--- src/rtl/countdown_pkg.sv ---
// Shared types and constants for the multi-channel countdown timer.
package countdown_pkg;

  typedef enum logic [1:0] {
    IDLE  = 2'd0,
    RUN   = 2'd1,
    PAUSE = 2'd2,
    DONE  = 2'd3
  } cd_state_t;

  localparam int SEC_MAX = 59;
  localparam int MIN_MAX = 59;

endpackage

--- src/rtl/countdown_channel.sv ---
// One countdown channel: state machine, h/m/s value, reload value and a
// registered one-cycle expiry pulse. Commands arrive only when sel_hit is set.
module countdown_channel
  import countdown_pkg::*;
#(
  parameter int MAX_HOURS = 23,
  parameter int HW        = 5
) (
  input  logic          clk,
  input  logic          reset,
  input  logic          tick,
  input  logic          sel_hit,
  input  logic          start,
  input  logic          pause,
  input  logic          clear,
  input  logic          plus,
  input  logic          minus,
  input  logic          repeat_en,
  output logic [HW-1:0] hours,
  output logic [5:0]    mins,
  output logic [5:0]    secs,
  output logic          running,
  output logic          done,
  output logic          expired
);

  localparam logic [HW-1:0] H_MAX = HW'(MAX_HOURS);
  localparam logic [5:0]    M_MAX = 6'(MIN_MAX);
  localparam logic [5:0]    S_MAX = 6'(SEC_MAX);

  cd_state_t     state_q, state_d;
  logic [HW-1:0] h_q, h_d, rh_q, rh_d;
  logic [5:0]    m_q, m_d, s_q, s_d;
  logic [5:0]    rm_q, rm_d, rs_q, rs_d;
  logic          exp_q, exp_d;
  logic          value_zero, value_one, reload_zero;

  assign value_zero  = (h_q == '0) && (m_q == '0) && (s_q == '0);
  assign value_one   = (h_q == '0) && (m_q == '0) && (s_q == 6'd1);
  assign reload_zero = (rh_q == '0) && (rm_q == '0) && (rs_q == '0);

  // State and value registers, cleared by the synchronous reset.
  always_ff @(posedge clk) begin
    if (reset) begin
      state_q <= IDLE;
      h_q     <= '0;
      m_q     <= '0;
      s_q     <= '0;
      rh_q    <= '0;
      rm_q    <= '0;
      rs_q    <= '0;
      exp_q   <= 1'b0;
    end else begin
      state_q <= state_d;
      h_q     <= h_d;
      m_q     <= m_d;
      s_q     <= s_d;
      rh_q    <= rh_d;
      rm_q    <= rm_d;
      rs_q    <= rs_d;
      exp_q   <= exp_d;
    end
  end

  // Next state: the highest-priority addressed command wins and suppresses the tick.
  always_comb begin
    state_d = state_q;
    h_d     = h_q;
    m_d     = m_q;
    s_d     = s_q;
    rh_d    = rh_q;
    rm_d    = rm_q;
    rs_d    = rs_q;
    exp_d   = 1'b0;

    if (sel_hit && clear) begin
      state_d = IDLE;
      h_d     = '0;
      m_d     = '0;
      s_d     = '0;
      rh_d    = '0;
      rm_d    = '0;
      rs_d    = '0;
    end else if (sel_hit && pause) begin
      if (state_q == RUN) state_d = PAUSE;
    end else if (sel_hit && start) begin
      case (state_q)
        IDLE: begin
          if (!value_zero) begin
            state_d = RUN;
            rh_d    = h_q;
            rm_d    = m_q;
            rs_d    = s_q;
          end
        end
        PAUSE: begin
          if (!value_zero) state_d = RUN;
        end
        DONE: begin
          if (!reload_zero) begin
            state_d = RUN;
            h_d     = rh_q;
            m_d     = rm_q;
            s_d     = rs_q;
          end
        end
        default: begin
        end
      endcase
    end else if (sel_hit && plus) begin
      if (state_q != RUN) begin
        if (state_q == DONE) state_d = IDLE;
        if (h_q >= H_MAX && m_q == M_MAX) begin
          h_d = H_MAX;
          m_d = M_MAX;
          s_d = S_MAX;
        end else if (m_q == M_MAX) begin
          m_d = '0;
          h_d = h_q + 1'b1;
        end else begin
          m_d = m_q + 1'b1;
        end
      end
    end else if (sel_hit && minus) begin
      if (state_q == IDLE || state_q == PAUSE) begin
        if (h_q == '0 && m_q == '0) begin
          s_d = '0;
        end else if (m_q == '0) begin
          m_d = M_MAX;
          h_d = h_q - 1'b1;
        end else begin
          m_d = m_q - 1'b1;
        end
      end
    end else if (tick && state_q == RUN) begin
      if (value_one || value_zero) begin
        exp_d = 1'b1;
        if (repeat_en) begin
          h_d = rh_q;
          m_d = rm_q;
          s_d = rs_q;
        end else begin
          state_d = DONE;
          h_d     = '0;
          m_d     = '0;
          s_d     = '0;
        end
      end else if (s_q != '0) begin
        s_d = s_q - 1'b1;
      end else if (m_q != '0) begin
        s_d = S_MAX;
        m_d = m_q - 1'b1;
      end else begin
        s_d = S_MAX;
        m_d = M_MAX;
        h_d = h_q - 1'b1;
      end
    end
  end

  assign hours   = h_q;
  assign mins    = m_q;
  assign secs    = s_q;
  assign running = (state_q == RUN);
  assign done    = (state_q == DONE);
  assign expired = exp_q;

endmodule

--- src/rtl/multi_channel_countdown.sv ---
// Multi-channel countdown timer: shared 1 s prescaler, CHANNELS independent
// channels, and a combinational display mux driven by sel.
module multi_channel_countdown
  import countdown_pkg::*;
#(
  parameter int  CLK_HZ    = 50000000,
  parameter int  CHANNELS  = 2,
  parameter int  MAX_HOURS = 23,
  localparam int HW        = $clog2(MAX_HOURS + 1),
  localparam int CW        = (CHANNELS > 1) ? $clog2(CHANNELS) : 1
) (
  input  logic                clk,
  input  logic                reset,
  input  logic [CW-1:0]       sel,
  input  logic                start,
  input  logic                pause,
  input  logic                clear,
  input  logic                plus,
  input  logic                minus,
  input  logic [CHANNELS-1:0] repeat_en,
  output logic [HW-1:0]       hours,
  output logic [5:0]          mins,
  output logic [5:0]          secs,
  output logic [CHANNELS-1:0] running,
  output logic [CHANNELS-1:0] expired,
  output logic                alarm
);

  localparam int            PW       = (CLK_HZ > 1) ? $clog2(CLK_HZ) : 1;
  localparam logic [PW-1:0] PRE_LAST = PW'(CLK_HZ - 1);

  logic [PW-1:0]       pre_q;
  logic                tick;
  logic [HW-1:0]       ch_hours [CHANNELS];
  logic [5:0]          ch_mins  [CHANNELS];
  logic [5:0]          ch_secs  [CHANNELS];
  logic [CHANNELS-1:0] ch_done;

  assign tick = (pre_q == PRE_LAST);

  // Shared prescaler wrapping every CLK_HZ cycles; tick marks its last count.
  always_ff @(posedge clk) begin
    if (reset) begin
      pre_q <= '0;
    end else if (tick) begin
      pre_q <= '0;
    end else begin
      pre_q <= pre_q + 1'b1;
    end
  end

  for (genvar i = 0; i < CHANNELS; i++) begin : g_ch
    countdown_channel #(
      .MAX_HOURS (MAX_HOURS),
      .HW        (HW)
    ) u_channel (
      .clk       (clk),
      .reset     (reset),
      .tick      (tick),
      .sel_hit   (sel == CW'(i)),
      .start     (start),
      .pause     (pause),
      .clear     (clear),
      .plus      (plus),
      .minus     (minus),
      .repeat_en (repeat_en[i]),
      .hours     (ch_hours[i]),
      .mins      (ch_mins[i]),
      .secs      (ch_secs[i]),
      .running   (running[i]),
      .done      (ch_done[i]),
      .expired   (expired[i])
    );
  end

  // Display mux: the addressed channel's time, zeros for an unused sel code.
  always_comb begin
    hours = '0;
    mins  = '0;
    secs  = '0;
    for (int i = 0; i < CHANNELS; i++) begin
      if (sel == CW'(i)) begin
        hours = ch_hours[i];
        mins  = ch_mins[i];
        secs  = ch_secs[i];
      end
    end
  end

  assign alarm = |ch_done;

endmodule
--- config.mk ---
export PLATFORM = asap7
export DESIGN_NAME = multi_channel_countdown
export DESIGN_NICKNAME = d
export VERILOG_FILES = /design/src/rtl/countdown_pkg.sv /design/src/rtl/countdown_channel.sv /design/src/rtl/multi_channel_countdown.sv
export SDC_FILE = /design/constraint.sdc
export NUM_CORES = 1
export LEC_CHECK = 0
export ABC_AREA = 1
export BUFFER_PORTS_ARGS = -buffer_cell BUFx4_ASAP7_75t_R
export CAP_MARGIN = 20
export CORE_ASPECT_RATIO = 1.25
export CORE_MARGIN = 1.5
export CORE_UTILIZATION = 45
export CORNER = WC
export CTS_BUF_LIST = BUFx2_ASAP7_75t_R BUFx4_ASAP7_75t_R BUFx8_ASAP7_75t_R
export DETAILED_ROUTE_END_ITERATION = 16
export HOLD_SLACK_MARGIN = 15.0
export PLACE_DENSITY_LB_ADDON = 0.05
export SLEW_MARGIN = 40
export SYNTH_ARGS = -nofsm -noshare
export SYNTH_HDL_FRONTEND = slang
export SYNTH_SLANG_ARGS = --single-unit
--- constraint.sdc ---
# times in ps, capacitances in fF
create_clock -name clk -period 500 [get_ports clk]
set_input_delay 25 -clock clk [delete_from_list [all_inputs] [get_ports clk]]
set_output_delay 25 -clock clk [all_outputs]
set_load 2 [all_outputs]
## Yosys cells after proc, flatten, opt, wreduce, memory -nomap -nowiden

Cells that the tools add are included.

- Register bits: 100
- Bits in latches: 0
- Memory bits (writable): 0
- ROM bits: 0
- Bits of input ports: 10
- Output and inout port bits: 22
- Word-level logic and storage cells: 279
- Memories kept: 0

- Add/sub/neg operators: 11
- $mul: 0
- Divide/modulo/power cells: 0
- Magnitude comparators: 2
- Equality and inequality tests: 51
- Shifts and indexed selects: 0
- Muxes and demuxes: 121
- Bitwise operators: 7
- Reduce and logical (&&, ||, !) cells: 70

Operators with widths:

| operator | number |
|---|---|
| $mux 6 | 60 |
| $mux 5 | 33 |
| $logic_not 6->1 | 8 |
| $mux 2 | 24 |
| $ne 4x1->1 const B | 10 |
| $reduce_and 8->1 | 4 |
| $add 26x1->26 const B | 1 |
| $eq 26x26->1 const B | 1 |
| $logic_and 1x1->1 | 24 |
| $ne 4x2->1 const B | 6 |
| $ne 4x4->1 const B | 6 |
| $reduce_bool 4->1 | 6 |
| $reduce_bool 6->1 | 4 |
| $sub 6x1->6 const B | 4 |
| $reduce_and 11->1 | 2 |
| $logic_not 5->1 | 4 |
| $ne 5x1->1 const B | 4 |
| $reduce_and 10->1 | 2 |
| $reduce_or 7->1 | 2 |
| $add 6x1->6 const B | 2 |
| $eq 6x1->1 const B | 2 |
| $eq 6x6->1 const B | 2 |
| $ne 2x1->1 const B | 6 |
| $ne 3x2->1 const B | 4 |
| other kinds (14) | 41 |

## Depth between registers and ports, before layout

Gate-level depths: netlist of the first run.

- Depth in word-level cells: 10
- Gate-level depth with buffers: 12

## Cells and area by module

A second synthesis of the first run with hierarchy kept.

- Cell total of the unflattened synthesis: 1124
- Area, all modules: 131.497 sq um

Modules (own cells, without submodules):

| module | times used | cells each | area an instance (sq um) | sequential area each (sq um) |
|---|---|---|---|---|
| countdown_channel | 2 | 446 | 51.030 | 10.789 |
| multi_channel_countdown | 1 | 232 | 29.437 | 7.582 |

## Worst setup path before layout of the first run

No wires, ideal clock.

- Path type: reg-to-reg
- Start: register g_ch[0].u_channel.h_q[4]
- End: register g_ch[0].u_channel.rh_q[2]
- Setup time: 27.3 ps
- Data arrival time: 477.3 ps
- Slack: -4.6 ps
- Stages on the path, launching flop included: 11
- Path buffers: 3
- Path through: DFFHQNx1 > INVx1 > NOR3x1 > NAND2x1 > NOR2x1 > OR3x1 > BUFx3 > BUFx4f > NAND2x1 > OA211x2 > BUFx3

- Word-level cells in the longest chain between the ends: 5

RTL lines:

| what | line | RTL |
|---|---|---|
| from (decl) | countdown_channel.sv:32 | `logic [HW-1:0] h_q, h_d, rh_q, rh_d;` |
| from (signal assigned) | countdown_channel.sv:46 | `h_q <= '0;` |
| from (signal assigned) | countdown_channel.sv:55 | `h_q <= h_d;` |
| $logic_not 5->1 | countdown_channel.sv:38 | `assign value_zero = (h_q == '0) && (m_q == '0) && (s_q == '0);` |
| $logic_and 1x1->1 (2 in a row) | countdown_channel.sv:38 |  |
| $not 1->1 (no source line) | n/a |  |
| $reduce_and 4->1 (no source line) | n/a |  |
| to (signal assigned) | countdown_channel.sv:58 | `rh_q <= rh_d;` |
| to (decl) | countdown_channel.sv:32 |  |

No other way between the ends.
A chain may end at the register's enable or synchronous reset.

## Worst setup path after layout of the first run

- Start: register g_ch[0].u_channel.h_q[1]
- End: register g_ch[0].u_channel.s_q[2]

- Word-level cells in the longest chain between the ends: 9
- Elaborated cells on any way between the ends: 15
- Those cells by class: order compare: 1; eq/ne: 2; mux: 5; reduce/logical: 7

RTL lines:

| what | line | RTL |
|---|---|---|
| parallel branches: the longest is 9 deep, another holds $ge 5x5->1 | n/a |  |
| to (signal assigned) | countdown_channel.sv:48 | `s_q <= '0;` |
| to (signal assigned) | countdown_channel.sv:57 | `s_q <= s_d;` |
| to (decl) | countdown_channel.sv:33 | `logic [5:0] m_q, m_d, s_q, s_d;` |

Several ways; the timed one is not identified. The select of a mux whose other input is x is not followed.

==> impl_metrics.yaml, run 1 <==
floorplan:
  start_util_pct: 45.61
  core_um2: 287.8
  ioPinCount: 32
  dieArea_um2: 403.8
  die_w_um: 18.28
  die_h_um: 22.10
  rows: 70
timing:
  fmax_ghz: 2.081
  tightest_slew_ps: 155.9
  final.setup_skew_ps: 8.372
  fin_ws_ps: 19.53
  rsz0062_at_grt: "false"
  report.final.slew_viol_count: 0
  tns_ps: 0
  setup_viol: 0
  fin_crit_ps: 480.5
  report.final.hold_viol_count: 0
  slew_headroom_pct: 51.27
  finalCritPeriodShare_pct: 96.09
worst_setup_path:
  arrival_ps: 560
  endpoint_kind: "flop"
  cp_slowest_cell: "DFFHQNx1"
  reg2reg_depth: 10
  cp_cell_sequence: "BUFx2, NOR2x1, NAND2x1, AOI21x1, NAND2x1, AND2x2, NOR2x1, AND2x2, NAND3x1, AOI21x1"
  cp-start-kind: "flop"
  r2r_start: "g_ch[0].u_channel.hours[1]$_SDFFE_PP0P_"
  crit_buf_inv: 1
  critPathMaxStageDelay_ps: 102
  crit_family: "simple AND/OR/NAND/NOR gates"
  crit_required_ps: 579
  r2r-end: "g_ch[0].u_channel.secs[2]$_SDFFE_PP0P_"
  path_class: "reg -> reg"
  crit_fanout: 6
  r2r_setup_slack_ps: 20
power:
  leakage_nw: 1762
  ir_drop_uv: 1774
  p_per_area_mw_per_mm2: 4988
routing:
  ant_nets: 0
  wl_mm: 3.093
  avgRoutedWirePerCell_um: 2.266
  vias: 9619
  drtIter0Drc: 98
  vias_per_cell: 7.047
  drcViolationCount: 0
  first_pass_iters: 3
yosys:
  ys.flop_type: "DFFHQNx1"
  synth.area.top_cells: "DFFHQNx1 (22%), NOR2x1 (9.7%), NAND2x1 (9.1%), AOI21x1 (8.4%), OAI21x1 (8.4%)"
  ys_ff_latch: 100
  synth_area_um2: 131.3
  yosys_warnings: 1
  post_synth_num_cell_types: 37
  synth_comb_area_leader: "simple AND/OR/NAND/NOR gates"
  syn_nets: 1168
  synth_xor_xnor_area_share_pct: 3.055
  synth.avg_cell_area_um2: 0.1134
  syn_inst: 1158
  yosysTopAreaCellShare_pct: 22.21
  synth-simple-area-share_pct: 38.69
  async_flop_share_pct: 0
  seq_area_frac_synth_pct: 22.21
  synth_top_cell_by_area: "DFFHQNx1"
  synthAdderAreaFrac_pct: 0
  synth-compound-area-share_pct: 26.25
grt:
  grtUsageTotal_pct: 9.288
  grt_pass1_vias: 8873
  grt.overflow.total: 0
  grt_max_degree: 35
  grt_pass1_wl_mm: 4.759
clocking:
  cts_root_buf: "BUFx4"
  path_clk_slew_ps: 51
  clk_path_buf_depth: 2
  clock-sinks: 100
  cts_tree: "built"
  numCtsBuffers: 9
  htreeDepth: 3
  worstSkewPairLatency_ps: 103
placed_design:
  dpl_cell_area_um2: 138.1
  dp_slack_ps: 8.470
  post-place-cells: 1330
  place.gp.congestion: 0.5795
  port_buffers: 31
  hpwl_mm: 2.462
final_layout:
  drive_gt1_share_pct: 28.41
  area.growth.synth_to_final_pct: 8.397
  diodes: 0
  mostFrequentLayoutCells: "NOR2x1 (145), NAND2x1 (132), INVx1 (119)"
  final_common_cell: "NOR2x1"
  fillers: 1647
  layout.nets: 1230
  finalInstanceArea_um2: 142.3
  fin_cells: 1365
run_status:
  status: "finished clean"
hold_path:
  min_path_type: "in -> reg"
  hold_start: "start"
  hold_end: "g_ch[0].u_channel.state_q[0]$_SDFFE_PP0P_"
  hold_depth: 5
flow_run:
  drv_cap: 0
worst max path at each step:
stage / from / endpoint / slack [ps] / cells past startpoint
2_1_floorplan: g_ch[0].u_channel.hours[4]$_SDFFE_PP0P_ / g_ch[0].u_channel.rh_q[2]$_SDFFE_PP0P_ / 11 / 10
3_3_place_gp: g_ch[0].u_channel.mins[1]$_SDFFE_PP0P_ / g_ch[0].u_channel.hours[0]$_SDFFE_PP0P_ / 11 / 10
3_5_place_dp: pre_q[0]$_SDFF_PP0_ / pre_q[17]$_SDFF_PP0_ / 8 / 10
4_1_cts: pre_q[0]$_SDFF_PP0_ / pre_q[22]$_SDFF_PP0_ / 2 / 10
5_1_grt: pre_q[15]$_SDFF_PP0_ / g_ch[0].u_channel.secs[2]$_SDFFE_PP0P_ / 0.8 / 10
6_report: g_ch[0].u_channel.hours[1]$_SDFFE_PP0P_ / g_ch[0].u_channel.secs[2]$_SDFFE_PP0P_ / 20 / 10
metal layers:
metal | track usage, % | routed length, um
M3 | 21.26 | 1689
M4 | 1.319 | 136
M7 | 0 | 0
M6 | 0 | 0
M5 | 1.986 | 70
M2 | 19.89 | 1197
sequential cells by signal (all words and copies together) (netlist names):
register and count:
pre_q 26, g_ch.u_channel.mins 12, g_ch.u_channel.rm_q 12, g_ch.u_channel.rs_q 12, g_ch.u_channel.secs 12, g_ch.u_channel.hours 10, g_ch.u_channel.rh_q 10, g_ch.u_channel.state_q 4
g_ch.u_channel.expired 2
through the flow:
step / power, W / utilization [%] / hold WS [ps]
6_report: 0.0007098 / 49.44 / 28.80
5_1_grt: 0.0007383 / 49.44 / 23.22
4_1_cts: 0.0007060 / 48.85 / 21.67
3_5_place_dp: 0.0006027 / 47.97 / 81.07
3_3_place_gp: 0.0006029 / 47.86 / 80.47
2_1_floorplan: 0.0005460 / - / 37.22
tightest hold or removal path, delay by kind of cell:
| family | cells | cell delay [ps] |
|---|---|---|
| AOI/OAI and AO/OA | 1 | 14 |
| buffers and inverters | 1 | 46 |
| and+or+nand+nor | 3 | 70 |
power by group:
part | internal, W | switching (W)
logic | 0.000150 | 0.000235
registers | 0.000203 | 0.0000119
clock network | 0.0000332 | 0.0000741
total | 0.000387 | 0.000321
synthesized netlist by cell type, drive strengths merged (16+ instances only):
library cell / count
NAND3: 31
DFFHQN: 100
INV: 129
OR3: 16
OA21: 17
NAND2: 153
AO21: 58
AOI21: 94
AND2: 59
NOR3: 19
BUF: 82
OAI21: 94
AND3: 61
NOR2: 156
OA211: 35
XOR2: 25
layout make-up:
cell class	count	area, um2	area share, %
multi-input combinational	847	90.08	63.31
sequential	100	29.16	20.49
timing repair buffer	133	11.05	7.767
inverter	129	5.905	4.150
tap	140	4.082	2.869
clock inverter	7	1.094	0.7685
clock buffer	9	0.9185	0.6456
kinds of logic after synthesis:
logic type                after synthesis
and+or+nand+nor                       514
AOI/OAI and AO/OA                     308
buffers and inverters                 211
DFF                                   100
xor gates and xnor gates               25
timing repair:
item	4_1_cts	5_1_grt
setup buffers	0	12
endpoints found under the setup margin	0	43
hold buffers	7	0
resized for setup	0	10
endpoints found under the hold margin	11	0
Power figures use the tool's default switching activity.
==> inputs of run 2 (changes only) <==
--- a/config.mk
+++ b/config.mk
@@ -19,4 +19,6 @@
 export SLEW_MARGIN = 40
 export SYNTH_ARGS = -nofsm -noshare
 export SYNTH_HDL_FRONTEND = slang
+export SYNTH_HIERARCHICAL = 1
+export SYNTH_MINIMUM_KEEP_SIZE = 0
 export SYNTH_SLANG_ARGS = --single-unit
==> run 2 against run 1 <==
Non-clock buffer count rose by 44. Clock power barely moved. Worst setup slack got worse by 14 ps. Largest power group unchanged.
==> impl_metrics.yaml, run 2 <==
final_layout:
  multiInputGateArea_um2: 89.29
  layout.nets: 1248
  area.growth.synth_to_final_pct: 10.90
  regArea_um2: 29.16
  fillers: 1656
  fin_cells: 1383
  drive_gt1_share_pct: 34.03
  diodes: 0
  largest_reg_flops: 26
  finalInstanceArea_um2: 145.8
  largest-register: "pre_q"
  final_common_cell: "NAND2x1"
  mostFrequentLayoutCells: "NAND2x1 (173), NOR2x1 (144), BUFx2 (119)"
timing:
  slew_headroom_pct: 47.66
  setup_viol: 0
  tns_ps: 0
  report.final.slew_viol_count: 0
  fmax_ghz: 2.021
  report.final.hold_viol_count: 0
  rsz0062_at_grt: "true"
  final.setup_skew_ps: 8.800
  fin_ws_ps: 5.231
  fin_crit_ps: 494.8
  tightest_slew_ps: 167.5
  finalCritPeriodShare_pct: 98.95
yosys:
  post_synth_num_cell_types: 35
  yosysTopAreaCellShare_pct: 22.18
  seq_area_frac_synth_pct: 22.18
  ys.flop_type: "DFFHQNx1"
  synth_area_um2: 131.5
  synth.area.top_cells: "DFFHQNx1 (22%), NAND2x1 (12%), NOR2x1 (10%), OAI21x1 (9.1%), AOI21x1 (5.6%)"
  yosysMostFrequentCell: "NAND2x1"
  syn_nets: 1134
  yosys_warnings: 34
  async_flop_share_pct: 0
  syn_inst: 1124
  ys_ff_latch: 100
  synth_commonest_cells: "NAND2x1 (173), NOR2x1 (150), INVx1 (109)"
  synth.avg_cell_area_um2: 0.1170
  synth_top_cell_by_area: "DFFHQNx1"
run_status:
  status: "finished clean"
clocking:
  worstSkewPairLatency_ps: 103
  cts_tree: "built"
  htreeDepth: 3
  clock-sinks: 100
  numCtsBuffers: 9
  path_clk_slew_ps: 51
  clk_path_buf_depth: 2
  cts_root_buf: "BUFx4"
worst_setup_path:
  crit_fanout: 8
  path_class: "reg -> reg"
  arrival_ps: 576
  cp-start-kind: "flop"
  endpoint_kind: "flop"
  crit_required_ps: 581
grt:
  grtUsageTotal_pct: 9.205
  grt_pass1_vias: 8784
  grt_max_degree: 35
  grt.overflow.total: 0
  grt_pass1_wl_mm: 4.704
routing:
  ant_nets: 0
  top_layer: "M5"
  vias_per_cell: 6.754
  m2_length_mm: 1.257
  wl_m3_mm: 1.613
  wl_mm: 3.066
  drtIter0Drc: 181
  avgRoutedWirePerCell_um: 2.217
  vias: 9341
  first_pass_iters: 4
  drcViolationCount: 0
  routed-wl-m4_um: 137
placed_design:
  post-place-cells: 1353
  dp_slack_ps: -5.713
  place.gp.congestion: 0.5956
  dpl_cell_area_um2: 142.3
  hpwl_mm: 2.495
  port_buffers: 31
power:
  leakage_nw: 1817
  p_per_area_mw_per_mm2: 4199
  ir_drop_uv: 1228
floorplan:
  core_um2: 287.8
  rows: 70
  ioPinCount: 32
  die_h_um: 22.11
  start_util_pct: 45.69
  die_w_um: 18.29
  dieArea_um2: 404.4
flow_run:
  drv_cap: 0
hold_path:
  min_path_type: "in -> reg"
[run 2: timing repair]
action	4_1_cts	5_1_grt
hold endpoints to repair	6	0
hold buffers	4	0
setup endpoints to repair	22	33
setup buffers	1	7
gates resized for setup	2	11
pin swaps	11	12
[run 2: worst paths after layout]
kind                                                           startpoint                                         to  slack, ps  depth (start not counted)
worst max-delay path                                  pre_q[3]$_SDFF_PP0_     g_ch[0].u_channel/mins[5]$_SDFFE_PP0P_          5                         14
worst min-delay path                                                minus       g_ch[0].u_channel/expired$_SDFF_PP0_         25                          5
worst min register to register  g_ch[1].u_channel/state_q[0]$_SDFFE_PP0P_  g_ch[1].u_channel/state_q[0]$_SDFFE_PP0P_         98                          2
worst max register to register                        pre_q[3]$_SDFF_PP0_     g_ch[0].u_channel/mins[5]$_SDFFE_PP0P_          5                         14
[run 2: final cells by class]
type	count	share of cell area [%]
Clock buffer	10	0.6799
Clock inverter	6	0.5499
Inverter	134	4.419
Multi-Input combinational cell	816	61.23
Sequential cell	100	20.00
Tap cell	140	2.799
Timing Repair Buffer	177	10.33
[run 2: critical path, cell delays in order (launching register included)]
cell,delay (ps)
DFFHQNx1,101
NOR2x2,31
NAND3x2,24
INVx4,16
NAND2x2,16
NOR2x2,20
AND3x2,52
NOR2x2,21
BUFx3,31
NOR2x1,15
NAND2x1,17
AOI21x1,28
NAND2x2,35
AO21x1,44
NOR2x1,16
[run 2: where the power goes]
group | total [W] | switching, W | leakage, nW | internal [W]
logic | 0.000294 | 0.000173 | 1530 | 0.000120
clock network | 0.000106 | 0.0000722 | 25.6 | 0.0000333
registers | 0.000213 | 0.0000113 | 258 | 0.000201
[run 2: stage by stage]
step / hold WS (ps) / utilization (%) / total power, W
finish: 25.12 / 50.67 / 0.0006124
global route: 19.88 / 50.67 / 0.0006348
CTS: 18.91 / 50.21 / 0.0006131
detailed placement: 98.92 / 49.44 / 0.0005123
global placement: 96.94 / 49.37 / 0.0005125
floorplan: 59.17 / - / 0.0004615
[run 2: kinds of logic after synthesis]
logic type	Yosys count	synth area share, %
buffers and inverters	208	10.44
flip-flops	100	22.18
XOR/XNOR	35	4.280
AND/OR/NAND/NOR	501	38.77
AO/OA/AOI/OAI	280	24.33
[run 2: routing by layer]
| metal | vias up | track usage (%) |
|---|---|---|
| M1 | 3804 | - |
| M2 | 5211 | 20.60 |
| M3 | 285 | 20.32 |
| M4 | 41 | 1.537 |
| M5 | 0 | 1.738 |
| M6 | 0 | 0 |
| M7 | - | 0 |
==> inputs of run 3 (changes only) <==
--- a/config.mk
+++ b/config.mk
@@ -10,12 +10,13 @@
 export CAP_MARGIN = 20
 export CORE_ASPECT_RATIO = 1.25
 export CORE_MARGIN = 1.5
-export CORE_UTILIZATION = 45
+export CORE_UTILIZATION = 55
 export CORNER = WC
 export CTS_BUF_LIST = BUFx2_ASAP7_75t_R BUFx4_ASAP7_75t_R BUFx8_ASAP7_75t_R
 export DETAILED_ROUTE_END_ITERATION = 16
 export HOLD_SLACK_MARGIN = 15.0
 export PLACE_DENSITY_LB_ADDON = 0.05
+export RECOVER_POWER = 100
 export SLEW_MARGIN = 40
 export SYNTH_ARGS = -nofsm -noshare
 export SYNTH_HDL_FRONTEND = slang
==> run 3 against run 2 <==
The run now ends with setup timing unresolved. Routed wire length fell by 5.8%. Register-to-register slack worse by 7 ps. Clock-buffer cell count is 3 higher. Cell area decreased by 0.66%. Die area is 16% lower. Global-route usage grew 1.3 points. Critical path depth shrank 1. Flip-flop and latch count unchanged.
==> impl_metrics.yaml, run 3 (synthesized netlist as in run 2, its figures left out) <==
power:
  ir_drop_uv: 1657
  leakage_nw: 1806
  finalPower_w: 0.0006172
  p_per_area_mw_per_mm2: 4260
timing:
  rsz0062_at_grt: "true"
  fin_crit_ps: 501.5
  report.final.hold_viol_count: 0
  fmax_ghz: 1.994
  report.final.slew_viol_count: 0
  tightest_slew_ps: 180.5
  fin_ws_ps: -1.523
  setup_viol: 1
  finalCritPeriodShare_pct: 100.3
  final.setup_skew_ps: 6.912
  holdWs_ps: 28.73
  slew_headroom_pct: 43.59
routing:
  top_layer: "M5"
  wl_m3_mm: 1.605
  avgRoutedWirePerCell_um: 2.111
  routed-wl-m4_um: 152
  m2_length_mm: 1.075
  drcViolationCount: 0
  ant_nets: 0
  vias_per_cell: 6.846
  drtIter0Drc: 135
  wl_mm: 2.888
  first_pass_iters: 4
  vias: 9365
clocking:
  path_clk_slew_ps: 44
  worstSkewPairLatency_ps: 101
  clock-sinks: 100
  cts_root_buf: "BUFx4"
  cts_tree: "built"
  numCtsBuffers: 9
  htreeDepth: 3
  clk_path_buf_depth: 2
floorplan:
  core_um2: 234.2
  rows: 63
  ioPinCount: 32
  die_w_um: 16.83
  start_util_pct: 56.14
  dieArea_um2: 341.4
  die_h_um: 20.29
worst_setup_path:
  crit_required_ps: 580
  arrival_ps: 581
  cp-start-kind: "flop"
  cp_cell_sequence: "NOR2x1, NAND3x2, INVx4, NAND2x2, NOR2x1, AND3x2, NOR2x2, NOR3x1, OAI21x1, BUFx3, NOR3x2, OAI21x1, NOR2x2"
  critPathMaxStageDelay_ps: 92
  cp_slowest_cell: "DFFHQNx1"
  endpoint_kind: "flop"
  path_class: "reg -> reg"
  crit_fanout: 5
final_layout:
  finalInstanceArea_um2: 144.9
  layout.nets: 1247
  area.growth.synth_to_final_pct: 10.17
  drive_gt1_share_pct: 33.57
  fin_cells: 1368
  largest-register: "pre_q"
  largest_reg_flops: 26
  mostFrequentLayoutCells: "NAND2x1 (173), NOR2x1 (146), BUFx2 (123)"
  diodes: 0
  final_common_cell: "NAND2x1"
  fin_util_pct: 61.85
hold_path:
  min_path_type: "in -> reg"
placed_design:
  hpwl_mm: 2.367
  dpl_cell_area_um2: 141.6
  port_buffers: 31
  place.gp.congestion: 0.6169
  post-place-cells: 1336
grt:
  grtUsageTotal_pct: 10.50
  grt_max_degree: 35
  grt.overflow.total: 0
  grt_pass1_vias: 8860
  grt_pass1_wl_mm: 4.545
run_status:
  violations: "setup timing"
  status: "finished, violations left"
flow_run:
  drv_cap: 0
run 3: critical path, delay by kind of cell, from the launching register on:
| kind | cells | cell delay [ps] |
|---|---|---|
| simple gates | 9 | 252 |
| flops | 1 | 92 |
| compound gates | 2 | 71 |
| buf+inv | 2 | 63 |
run 3: final cells by class:
cell class,count,area [um2]
fill,1394,89.36
inverter,134,6.415
clock inverter,3,0.2333
multi-input combinational,816,88.98
tap,126,3.674
timing repair buffer,176,14.89
clock buffer,13,1.516
sequential,100,29.16
run 3: power breakdown:
part	internal, W	leakage [nW]	switching [W]
registers	0.000201	258	0.0000112
clock network	0.0000448	29.2	0.0000654
logic	0.000120	1520	0.000173
total	0.000366	1810	0.000249
run 3: per-layer routing:
layer	vias to the layer above	global-route usage, %
M3	334	24.34
M7	-	0
M2	5179	22.28
M4	49	1.282
M6	0	0
M1	3803	-
M5	0	2.233
run 3: metrics by stage:
stage                     setup slack, ps  setup TNS, ps
after floorplan                    -32.30         -417.1
after global placement             -2.162         -2.162
final                              -1.523         -1.523
after detailed placement           -4.112         -5.393
after CTS                          -1.590         -3.307
after global routing               -22.86         -390.8
run 3: worst paths after layout:
check / from / end / slack (ps) / cells after the start
max reg2reg: pre_q[2]$_SDFF_PP0_ / g_ch[1].u_channel/hours[0]$_SDFFE_PP0P_ / -2 / 13
min: reset / pre_q[6]$_SDFF_PP0_ / 29 / 6
min reg2reg: g_ch[0].u_channel/state_q[0]$_SDFFE_PP0P_ / g_ch[0].u_channel/state_q[0]$_SDFFE_PP0P_ / 97 / 2
max: pre_q[2]$_SDFF_PP0_ / g_ch[1].u_channel/hours[0]$_SDFFE_PP0P_ / -2 / 13
run 3: timing repair:
item / 4_1_cts / 5_1_grt
pin swaps: 1 / 19
hold buffers: 6 / 1
endpoints found under the hold margin: 12 / 1
gates resized for setup: 6 / 6
setup endpoints to repair: 17 / 33
setup buffers: 4 / 5
